$ cat config.mk
export PLATFORM = asap7
export DESIGN_NAME = uart_rx
export DESIGN_NICKNAME = d
export VERILOG_FILES = /design/src/rtl/uart_rx.sv
export SDC_FILE = /design/constraint.sdc
export NUM_CORES = 1
export LEC_CHECK = 0
export ABC_CLOCK_PERIOD_IN_PS = 630
export BUFFER_PORTS_ARGS = -buffer_cell BUFx2_ASAP7_75t_R
export CAP_MARGIN = 25
export CELL_PAD_IN_SITES_DETAIL_PLACEMENT = 1
export CELL_PAD_IN_SITES_GLOBAL_PLACEMENT = 1
export CORE_ASPECT_RATIO = 2
export CORE_MARGIN = 1.2
export CORE_UTILIZATION = 40
export CORNER = TC
export DETAILED_ROUTE_END_ITERATION = 8
export GPL_TIMING_DRIVEN = 0
export PLACE_DENSITY = 0.78
export SYNTH_ARGS = -nofsm -noshare
export SYNTH_HDL_FRONTEND = slang
export SYNTH_SLANG_ARGS = --single-unit
$ cat constraint.sdc
# times in ps, capacitances in fF
create_clock -name clk -period 630 [get_ports clk]
set_input_delay 94.5 -clock clk [delete_from_list [all_inputs] [get_ports clk]]
set_output_delay 94.5 -clock clk [all_outputs]
set_load 0.5 [all_outputs]
$ cat src/rtl/uart_rx.sv
// 8N1 UART receiver: 2-flop synchronizer, mid-bit sampling, done strobe.
// Define UART_RX_PARITY_EN for 8E1 frames with parity checking.
module uart_rx #(
    parameter int BIT_CNT_MAX = 9,
    parameter int MID_CNT     = BIT_CNT_MAX / 2
) (
    input  logic       clk,
    input  logic       rst_n,
    input  logic       rx_i,
    output logic [7:0] data_o,
    output logic       rx_done_o,
    output logic       frame_err_o,
    output logic       parity_err_o
);

    localparam logic [15:0] C_END = 16'(BIT_CNT_MAX);
    localparam logic [15:0] C_MID = 16'(MID_CNT);

`ifdef UART_RX_PARITY_EN
    typedef enum logic [5:0] {
        s_idle  = 6'b000001,
        s_start = 6'b000010,
        s_data  = 6'b000100,
        s_par   = 6'b001000,
        s_stop  = 6'b010000,
        s_done  = 6'b100000
    } state_t;
`else
    typedef enum logic [4:0] {
        s_idle  = 5'b00001,
        s_start = 5'b00010,
        s_data  = 5'b00100,
        s_stop  = 5'b01000,
        s_done  = 5'b10000
    } state_t;
`endif

    state_t      r_state;
    state_t      w_next;
    logic        r_sync1;
    logic        r_rx_s;
    logic        r_rx_s_d;
    logic [15:0] r_cnt;
    logic [2:0]  r_idx;
    logic [7:0]  r_shreg;
    logic        r_stop;
    logic        w_fall;
    logic        w_mid;
    logic        w_end;
    logic        w_shift;
    logic        w_latch_stop;
    logic        w_done;

    assign w_fall = ~r_rx_s & r_rx_s_d;
    assign w_mid  = (r_cnt == C_MID);
    assign w_end  = (r_cnt == C_END);

    always_ff @(posedge clk or negedge rst_n) begin
        if (!rst_n) begin
            r_sync1  <= 1'b1;
            r_rx_s   <= 1'b1;
            r_rx_s_d <= 1'b1;
        end else begin
            r_sync1  <= rx_i;
            r_rx_s   <= r_sync1;
            r_rx_s_d <= r_rx_s;
        end
    end

    always_ff @(posedge clk or negedge rst_n) begin
        if (!rst_n) r_state <= s_idle;
        else        r_state <= w_next;
    end

`ifdef UART_RX_PARITY_EN
    logic r_par;
    logic w_latch_par;
`endif

    always_comb begin
        w_next       = r_state;
        w_shift      = 1'b0;
        w_latch_stop = 1'b0;
        w_done       = 1'b0;
`ifdef UART_RX_PARITY_EN
        w_latch_par  = 1'b0;
`endif
        case (r_state)
            s_idle: begin
                if (w_fall) w_next = s_start;
            end
            s_start: begin
                // Line back high at mid-bit: treat as a glitch.
                if (w_mid && r_rx_s)  w_next = s_idle;
                else if (w_end)       w_next = s_data;
            end
            s_data: begin
                w_shift = w_mid;
                if (w_end && r_idx == 3'd7) begin
`ifdef UART_RX_PARITY_EN
                    w_next = s_par;
`else
                    w_next = s_stop;
`endif
                end
            end
`ifdef UART_RX_PARITY_EN
            s_par: begin
                w_latch_par = w_mid;
                if (w_end) w_next = s_stop;
            end
`endif
            s_stop: begin
                if (w_mid) begin
                    w_latch_stop = 1'b1;
                    w_next       = s_done;
                end
            end
            s_done: begin
                w_done = 1'b1;
                w_next = s_idle;
            end
            default: w_next = s_idle;
        endcase
    end

    always_ff @(posedge clk or negedge rst_n) begin
        if (!rst_n) begin
            r_cnt <= '0;
        end else if (r_state == s_idle || r_state == s_done ||
                     w_next != r_state || w_end) begin
            r_cnt <= '0;
        end else begin
            r_cnt <= r_cnt + 16'd1;
        end
    end

    always_ff @(posedge clk or negedge rst_n) begin
        if (!rst_n) begin
            r_idx   <= '0;
            r_shreg <= '0;
            r_stop  <= 1'b1;
        end else begin
            if (r_state != s_data) r_idx <= '0;
            else if (w_end)        r_idx <= r_idx + 3'd1;
            if (w_shift)      r_shreg <= {r_rx_s, r_shreg[7:1]};
            if (w_latch_stop) r_stop  <= r_rx_s;
        end
    end

    always_ff @(posedge clk or negedge rst_n) begin
        if (!rst_n) begin
            rx_done_o   <= 1'b0;
            data_o      <= '0;
            frame_err_o <= 1'b0;
        end else begin
            rx_done_o <= w_done;
            if (w_done) begin
                data_o      <= r_shreg;
                frame_err_o <= ~r_stop;
            end
        end
    end

`ifdef UART_RX_PARITY_EN
    always_ff @(posedge clk or negedge rst_n) begin
        if (!rst_n) begin
            r_par        <= 1'b0;
            parity_err_o <= 1'b0;
        end else begin
            if (w_latch_par) r_par <= r_rx_s;
            if (w_done)      parity_err_o <= ^r_shreg ^ r_par;
        end
    end
`else
    assign parity_err_o = 1'b0;
`endif

endmodule

==> flow_summary.ini, run 1 <==
[timing]
timing.final.hold_violations = 0
fin_crit_ps = 351.6
final.setup_skew_ps = 3.397
final-max-slew-violation-count = 0
hold-worst-slack_ps = 35.77
final.period_utilization_pct = 55.81
setup-tns-final_ps = 0
rsz0062_at_grt = false
finalSetupViolCount = 0
headroom_to_the_max_slew_limit_pct = 33.32
fmax_mhz = 2844
tightest_slew_ps = 213.4

[worst_setup_path]
crit_end = r_cnt[11]
critical_path_arrival_ps = 392
crit_path_max_fanout = 10
startpoint_type = flip-flop
worst_flop_to_flop_path_startpoint = r_cnt[5]
timing.rr.end = r_cnt[11]
r2r_cells = 8
path_type_of_the_worst_setup_path = flip-flop to flip-flop
timing.critical_path.from = r_cnt[5]
rrSetupSlack_ps = 278
worst-endpoint-required_ps = 671
worst_setup_path_end_kind = flip-flop

[cts]
tritoncts_clock_tree = built
post-cts-setup-buffer-count = 0
cts.hold.buffers_added = 0
ctsResizeCount = 0
cts-buffers-inserted = 5
clock_path_buffers = 2
clock_latency_ps = 57
clk_root_buffer_cell = BUFx4
htree_levels = 2
cts_sinks = 46
clk_pin_slew_ps = 24

[status]
run_status = finished clean

[floorplan]
initial_core_utilization_pct = 41.46
fp.coreArea_sq_um = 81.55
fp-row-count = 47
io_pins = 14
die_ar_sq_um = 137.1
die-height_um = 15.40
die_w_um = 8.901

[synth]
synth.yosys.seq_area_share_pct = 51.57
ys_warn_count = 1
avgSynthCellArea_sq_um = 0.1551
synth-main-ff-cell = DFFASRHQNx1
synth.distinct_cells = 28
ys_async_sr_fraction_pct = 100.0
syn-instance-count = 218
synth.cell_area_sq_um = 33.81
postSynthRegisterBits = 46

[route]
detail_route.wirelength_um = 583
drt-m2-wl_um = 175
m4_length_um = 26
remaining_drc_errors = 0
drt_first_iter_violations = 16
detail_route.first_pass.iterations = 2
ant_nets = 0
routed-wl-m3_um = 369
drt-vias-per-instance = 5.424
vias = 2045
routed_wire_length_per_instance_um = 1.546

[layout]
nNetsFinal = 285
antenna-diode-count = 0
final_layout_fill_cell_count = 549
multiInputGateArea_sq_um = 14.62
ff_latch_area_sq_um = 17.44
syn2layout_area_growth_pct = 19.36
fraction_of_final_layout_cells_sized_beyond_drive_strength_1_pct = 24.38

[power]
ir_drop_uv = 1002
p_per_area_nw_per_um2 = 3064
leakagePower_nw = 28.59

[global_routing]
groute.usage.overall_pct = 5.566
gr-total-overflow = 0
grt_pass1_wl_um = 987
first_global_vias = 2140
grt_start_max_net_pins = 47

[hold_path]
worst_hold_path_type = input pin to flip-flop

[placed_design]
hpwl_um = 451.9
last_weighted_congestion_value_of_the_routability_driven_placer = 0.5036
numPortBuffers = 12

[flow_run]
timing.max_cap.violations = 0
[cell usage in the layout, fill, tap and decap left out, types with 5 or more instances in the layout]
cell type | netlist | final
DFFASRHQNx1 | 46 | 46
TIEHIx1 | 1 | 46
NAND2x1 | 24 | 24
INVx1 | 22 | 22
NOR2x1 | 18 | 18
BUFx2 | 4 | 17
OR3x1 | 15 | 15
XNOR2x2 | 12 | 12
AND2x2 | 11 | 11
OA21x2 | 11 | 11
AOI21x1 | 9 | 9
AND4x1 | 5 | 5
AND3x1 | 5 | 5
OR5x1 | 5 | 5
OR2x2 | 5 | 5
BUFx4 | 0 | 5
[worst max-delay path, stage by stage (launching register included)]
cell and delay, ps:
DFFASRHQNx1 87, AND5x1 44, NAND3x1 29, NOR2x1 26, OR3x1 33, OR5x1 43, BUFx3 30, BUFx6f 28
NOR2x1 14
[sequential cells by signal (all words and copies together) (netlist names)]
name         flops
data_o           8
r_state          5
r_rx_s_d         1
r_sync1          1
r_rx_s           1
r_shreg          8
rx_done_o        1
r_stop           1
frame_err_o      1
r_idx            3
r_cnt           16
[cell usage after synthesis (3+ instances only)]
library cell | number | area, sq um
AOI21x1 | 9 | 1.050
NOR2x1 | 18 | 1.575
OAI21x1 | 4 | 0.4666
BUFx2 | 4 | 0.2916
NAND2x1 | 24 | 2.100
OR4x1 | 4 | 0.4082
OR5x1 | 5 | 0.5832
AND4x1 | 5 | 0.5103
AND2x2 | 11 | 0.9623
OR2x2 | 5 | 0.4374
DFFASRHQNx1 | 46 | 17.44
INVx1 | 22 | 0.9623
AND3x1 | 5 | 0.4374
OA21x2 | 11 | 1.123
BUFx3 | 3 | 0.2624
XNOR2x2 | 12 | 1.925
OR3x1 | 15 | 1.312
[routing by layer]
metal,track usage (%),vias up,part of all wire (%)
M1,-,793,-
M2,8.944,1183,30
M3,14.31,58,63
M4,1.361,11,4.5
M5,1.686,0,2.1
M6,0,0,0
M7,0,-,0
[metrics by stage]
stage	util, %	cells	cell area (sq um)	power (mW)	setup slack [ps]
after global routing	49.49	377	40.36	0.1282	266.3
after global placement	48.31	369	39.40	0.07082	282.2
after floorplan	-	263	35.78	0.06754	304.0
final	49.49	377	40.36	0.1236	278.4
after detailed placement	48.31	369	39.40	0.07092	280.5
after CTS	49.49	377	40.36	0.1246	277.5
[layout make-up]
class	count	share of cell area [%]
Sequential cell	46	43.21
Multi-Input combinational cell	140	36.24
Tap cell	94	6.792
Tie cell	47	5.094
Clock buffer	8	2.384
Inverter	22	2.384
Timing Repair Buffer	12	2.168
Buffer	8	1.734
[worst min-delay path by stage]
stage            start       to  slack, ps  cells after the start
6_report          rx_i  r_sync1         36                      1
4_1_cts           rx_i  r_sync1         35                      1
3_3_place_gp   r_sync1   r_rx_s         47                      1
5_1_grt           rx_i  r_sync1         33                      1
2_1_floorplan  r_sync1   r_rx_s         47                      1
3_5_place_dp   r_sync1   r_rx_s         49                      1
[cell families (layout without fill, tap and decap cells)]
family	after synthesis	count (layout)	share of synthesized area (%)
AO/OA/AOI/OAI	30	30	10.26
other	2	47	0.2587
AND/OR/NAND/NOR	95	95	25.79
flip-flops	46	46	51.57
XOR/XNOR	15	15	7.201
buffers and inverters	30	50	4.916
[power by group]
part / leakage (nW) / internal, mW / total, mW / switching (mW)
Combinational: 20.7 / 0.00635 / 0.0182 / 0.0118
Sequential: 6.65 / 0.0504 / 0.0511 / 0.000765
Clock: 1.21 / 0.0279 / 0.0543 / 0.0265
Note: power is estimated with default switching activity, not from simulation.
==> run 2, diff against run 1 <==
ABC_AREA = 1   (was default)
ABC_CLOCK_PERIOD_IN_PS = 300   (was 630)
PLACE_DENSITY = 0.81   (was 0.78)
clock period = 300 ps   (was 630 ps; I/O delays follow)
==> flow_summary.ini, run 2 <==
[status]
run_status = finished, violations left
failed_checks = setup timing

[cts]
clk_pin_slew_ps = 27
htree_levels = 2
clock_latency_ps = 58
clk_root_buffer_cell = BUFx4
clock_path_buffers = 2
cts-buffers-inserted = 5
tritoncts_clock_tree = built
cts_sinks = 46

[timing]
tightest_slew_ps = 208.5
worst_slack_ps = -29.51
headroom_to_the_max_slew_limit_pct = 34.84
rsz0062_at_grt = true
finalSetupViolCount = 16
fin_crit_ps = 329.5
fmax_mhz = 3035
final.setup_skew_ps = 3.874
final.period_utilization_pct = 109.8
final-max-slew-violation-count = 0
timing.final.hold_violations = 0

[synth]
ys_warn_count = 1
count_leader_synth = DFFASRHQNx1
avgSynthCellArea_sq_um = 0.1473
synth_top_area_share_pct = 47.16
synth.yosys.seq_area_share_pct = 47.16
synth.cell_area_sq_um = 36.98
synth-main-ff-cell = DFFASRHQNx1
syn-instance-count = 251
netlist_top_cells_count = DFFASRHQNx1 (46), INVx1 (43), NOR2x1 (37), AO21x1 (22), NAND2x1 (18)
postSynthRegisterBits = 46
ys_async_sr_fraction_pct = 100.0
synth_top_cell_by_area = DFFASRHQNx1
synth.top_cells.by_area = DFFASRHQNx1 (47%), NOR2x1 (8.8%), AO21x1 (5.2%), INVx1 (5.1%), NOR2x2 (4.7%)
synth.distinct_cells = 26

[floorplan]
fp-row-count = 49
die_ar_sq_um = 147.1
fp.coreArea_sq_um = 89.30
die-height_um = 16.00
initial_core_utilization_pct = 41.40
die_w_um = 9.198
io_pins = 14

[route]
detail_route.wirelength_um = 645
drt-vias-per-instance = 4.940
drt_first_iter_violations = 12
routed-wl-m3_um = 419
m4_length_um = 16
remaining_drc_errors = 0
ant_nets = 0
vias = 2208
detail_route.first_pass.iterations = 3
drt-m2-wl_um = 193
routed_wire_length_per_instance_um = 1.443

[global_routing]
gr-total-overflow = 0
grt_start_max_net_pins = 47
groute.usage.overall_pct = 5.656
grt_pass1_wl_um = 1073
first_global_vias = 2396

[power]
fin_total_pwr_mw = 0.4290
ir_drop_uv = 2670
p_per_area_nw_per_um2 = 9210
leakagePower_nw = 34.72

[worst_setup_path]
crit_path_max_fanout = 6
worst-endpoint-required_ps = 343
worst_setup_path_end_kind = flip-flop
startpoint_type = flip-flop
critical_path_arrival_ps = 372
path_type_of_the_worst_setup_path = flip-flop to flip-flop

[placed_design]
hpwl_um = 475.1
numPortBuffers = 12
last_weighted_congestion_value_of_the_routability_driven_placer = 0.5073

[layout]
nNetsFinal = 351
final_cell_mix = DFFASRHQNx1 (46), TIEHIx1 (46), INVx1 (41)
fraction_of_final_layout_cells_sized_beyond_drive_strength_1_pct = 30.09
final_util_pct = 52.16
antenna-diode-count = 0
register_bank_with_the_most_flops = r_cnt
syn2layout_area_growth_pct = 25.99
reg_top3 = r_cnt: 16 flops, data_o: 8 flops, r_shreg: 8 flops
final_layout_fill_cell_count = 606
flip_flop_count_of_the_largest_register_after_layout = 16

[flow_run]
timing.max_cap.violations = 0

[hold_path]
worst_hold_path_type = input pin to flip-flop
run 2: cell types whose count changed after synthesis, moves of 7 or more:
cell and delta:
INVx1 +21, NOR2x2 +12, AO21x1 +20, OR3x1 -14
OA21x2 -7, XNOR2x2 -8, NOR2x1 +19
run 2: logic make-up (layout without fill, tap and decap cells):
| logic type | Yosys count | after routing | synth area share, % |
|---|---|---|---|
| flip-flops | 46 | 46 | 47.16 |
| XOR/XNOR | 10 | 10 | 4.338 |
| other | 2 | 47 | 0.2366 |
| AO/OA/AOI/OAI | 43 | 43 | 11.67 |
| AND/OR/NAND/NOR | 97 | 97 | 29.22 |
| buffers and inverters | 53 | 106 | 7.374 |
run 2: final cells by class:
| class | instances | area, sq um | area share (%) |
|---|---|---|---|
| well taps | 98 | 2.858 | 6.135 |
| plain buffers | 4 | 0.4811 | 1.033 |
| multi-input cells | 150 | 16.84 | 36.15 |
| clock inverters | 2 | 0.1458 | 0.3130 |
| inverters | 48 | 2.202 | 4.726 |
| tie cells | 47 | 2.056 | 4.413 |
| clock buffers | 6 | 0.6853 | 1.471 |
| repair buffers | 46 | 3.878 | 8.326 |
| flip-flops and latches | 46 | 17.44 | 37.43 |
run 2: what timing repair did:
| action | in CTS | in global routing |
|---|---|---|
| resized for setup | 5 | 2 |
| setup buffers | 22 | 11 |
| endpoints found under the hold margin | 1 | 0 |
| endpoints found under the setup margin | 24 | 26 |
| cloned | 1 | 0 |
| hold buffers | 2 | 0 |
| pin swaps | 10 | 8 |
run 2: critical path: stages, from the launching register on:
cell and delay, ps:
DFFASRHQNx1 78, BUFx3 29, NOR2x1 12, NAND3x1 16, NOR2x1 21, INVx2 16, NOR2x2 21, AOI21x1 24
NOR2x2 20, NOR3x2 16, NAND2x2 17, BUFx6f 29, NOR2x2 10
run 2: final timing paths:
path                           from          to  slack, ps  depth (start not counted)
min reg2reg                 r_sync1      r_rx_s         45                          1
min in group asynchronous     rst_n  r_shreg[7]         25                          1
min                            rx_i     r_sync1         18                          3
max                        r_cnt[0]   r_cnt[10]        -30                         12
max in group asynchronous     rst_n  r_state[0]        188                          1
max reg2reg                r_cnt[0]   r_cnt[10]        -30                         12
run 2: power by group:
group,switching (mW),internal [mW]
registers,0.00879,0.115
logic,0.111,0.0894
clock network,0.0597,0.0442
run 2: through the flow:
stage | cell area (sq um) | std cells | hold slack, ps | setup TNS (ps) | setup WS, ps
after global placement | 42.68 | 406 | 47.82 | -730.7 | -55.31
after detailed placement | 42.68 | 406 | 47.74 | -837.0 | -63.29
final | 46.58 | 447 | 18.04 | -405.7 | -29.51
after global routing | 46.58 | 447 | 14.16 | -603.8 | -43.03
after floorplan | 38.94 | 296 | 18.33 | -247.2 | -30.88
after CTS | 45.85 | 439 | 16.31 | -424.9 | -30.93
run 2: metal layers:
layer  vias up  track usage [%]  share of wire [%]
M7           -                0                  0
M6           0                0                  0
M5           0            1.975                2.3
M4          10            1.305                2.5
M3          38            15.02                 65
M2        1250            8.404                 30
M1         910                -                  -
==> run 3, diff against run 2 <==
--- a/config.mk
+++ b/config.mk
@@ -20,2 +20,3 @@
 export PLACE_DENSITY = 0.81
+export REMOVE_ABC_BUFFERS = 1
 export SYNTH_ARGS = -nofsm -noshare
==> constraint.sdc (replaced) <==
# times in ps, capacitances in fF
create_clock -name clk -period 300 [get_ports clk]
set_input_delay 60 -clock clk [delete_from_list [all_inputs] [get_ports clk]]
set_output_delay 60 -clock clk [all_outputs]
set_load 0.5 [all_outputs]
==> flow_summary.ini, run 3 (same netlist as run 2, synthesis figures left out) <==
[layout]
antenna-diode-count = 0
final_cell_mix = DFFASRHQNx1 (46), TIEHIx1 (46), BUFx3 (45)
flip_flop_count_of_the_largest_register_after_layout = 16
final_layout_fill_cell_count = 639
reg_top3 = r_cnt: 16 flops, data_o: 8 flops, r_shreg: 8 flops
fraction_of_final_layout_cells_sized_beyond_drive_strength_1_pct = 32.59
register_bank_with_the_most_flops = r_cnt
multiInputGateArea_sq_um = 16.96
finalInstanceArea_sq_um = 47.44
ff_latch_area_sq_um = 17.44
nNetsFinal = 361
syn2layout_area_growth_pct = 28.31

[route]
ant_nets = 0
routed_wire_length_per_instance_um = 1.368
remaining_drc_errors = 0
drt_first_iter_violations = 22
highest_metal_layer_with_signal_wires = M5
detail_route.first_pass.iterations = 2
routed-wl-m3_um = 394
vias = 2294
detail_route.wirelength_um = 625
m4_length_um = 18
drt-vias-per-instance = 5.020
drt-m2-wl_um = 196

[timing]
fin_crit_ps = 319.0
final.period_utilization_pct = 106.3
final-max-slew-violation-count = 0
timing.final.hold_violations = 0
tightest_slew_ps = 238.9
rsz0062_at_grt = true
setup-tns-final_ps = -205.6
headroom_to_the_max_slew_limit_pct = 25.34
worst_slack_ps = -19.01
final.setup_skew_ps = 3.808
fmax_mhz = 3135
finalSetupViolCount = 16

[cts]
clk_root_buffer_cell = BUFx4
clock_path_buffers = 2
clk_pin_slew_ps = 28
cts_sinks = 46
clock_latency_ps = 58
tritoncts_clock_tree = built
cts-buffers-inserted = 5
htree_levels = 2

[worst_setup_path]
worst_setup_path_end_kind = flip-flop
worst-endpoint-required_ps = 341
path_type_of_the_worst_setup_path = flip-flop to flip-flop
crit_path_max_fanout = 6
startpoint_type = flip-flop
critical_path_arrival_ps = 360

[status]
run_status = finished, violations left
failed_checks = setup timing

[global_routing]
groute.usage.overall_pct = 5.481
grt_start_max_net_pins = 47
first_global_vias = 2423
grt_pass1_wl_um = 1049
gr-total-overflow = 0

[hold_path]
worst_hold_path_type = input pin to flip-flop

[floorplan]
die_ar_sq_um = 147.1
die_w_um = 9.198
fp-row-count = 49
io_pins = 14
fp.coreArea_sq_um = 89.30
initial_core_utilization_pct = 41.40
die-height_um = 16.00

[placed_design]
numPortBuffers = 12
dpl-instance-area_sq_um = 42.12
hpwl_um = 439.2
last_weighted_congestion_value_of_the_routability_driven_placer = 0.4999

[power]
p_per_area_nw_per_um2 = 8876
ir_drop_uv = 3020
leakagePower_nw = 36.71

[flow_run]
timing.max_cap.violations = 0
## run 3: changes by cell type in the layout (fill, tap and decap cells not counted)
| cell | change |
|---|---|
| BUFx3 | +14 |
| BUFx2 | -4 |
| BUFx12f | -1 |
| BUFx6f | +1 |
| BUFx8 | -1 |
| INVx5 | +1 |
| NAND2x1 | -1 |
| NAND2x2 | +1 |
| NOR2x1 | -1 |
| NOR2x2 | +1 |
## run 3: critical path, cell delays in order (launching register included)
cell and delay, ps:
DFFASRHQNx1 64, BUFx3 27, NOR2x1 14, NAND3x1 16
NOR2x1 20, INVx2 16, NOR2x2 20, AOI21x1 25
NOR2x2 20, NOR3x2 19, NAND2x2 16, BUFx6f 26
AOI21x1 15
## run 3: final timing paths
path | from | slack (ps) | to | cells past startpoint
setup / recovery | r_cnt[0] | -19 | r_cnt[15] | 12
hold reg to reg | r_sync1 | 47 | r_rx_s | 1
setup reg to reg | r_cnt[0] | -19 | r_cnt[15] | 12
min in group asynchronous | rst_n | 33 | r_idx[2] | 1
max in group asynchronous | rst_n | 156 | r_rx_s_d | 1
hold / removal | rx_i | 16 | r_sync1 | 2
## run 3: what timing repair did
item                       4_1_cts  5_1_grt
setup buffers                   39        8
pin swaps                       15       11
hold endpoints to repair         1        0
cloned                           0        0
hold buffers                     1        0
setup endpoints to repair       24       16
resized for setup                5        1
## run 3: cell type report
type,instances,area share (%)
tap,98,6.023
clock buffer,5,1.076
multi-input combinational,150,35.74
inverter,48,4.640
sequential,46,36.75
timing repair buffer,60,10.91
tie,47,4.333
clock inverter,3,0.5224
## run 3: per-stage QoR
stage | hold slack [ps] | utilization [%] | std cells | setup slack, ps | total power [mW]
after CTS | 14.00 | 52.28 | 449 | -21.19 | 0.4192
after detailed placement | 48.75 | 47.17 | 401 | -76.22 | 0.2596
after floorplan | 33.33 | - | 291 | -43.97 | 0.2442
after global routing | 11.91 | 53.13 | 457 | -32.11 | 0.4372
final | 15.78 | 53.13 | 457 | -19.01 | 0.4211
after global placement | 46.77 | 47.17 | 401 | -72.99 | 0.2586
## run 3: power breakdown
part | internal [mW] | leakage [nW] | total [mW] | switching (mW)
combinational | 0.0887 | 29.2 | 0.201 | 0.113
sequential | 0.115 | 6.65 | 0.122 | 0.00704
clock | 0.0353 | 0.878 | 0.0975 | 0.0623
## run 3: routing by layer
metal,global-route usage (%),vias up
M1,-,929
M3,14.21,57
M2,8.452,1298
M5,2.030,0
M4,1.278,10
M7,0,-
M6,0,0
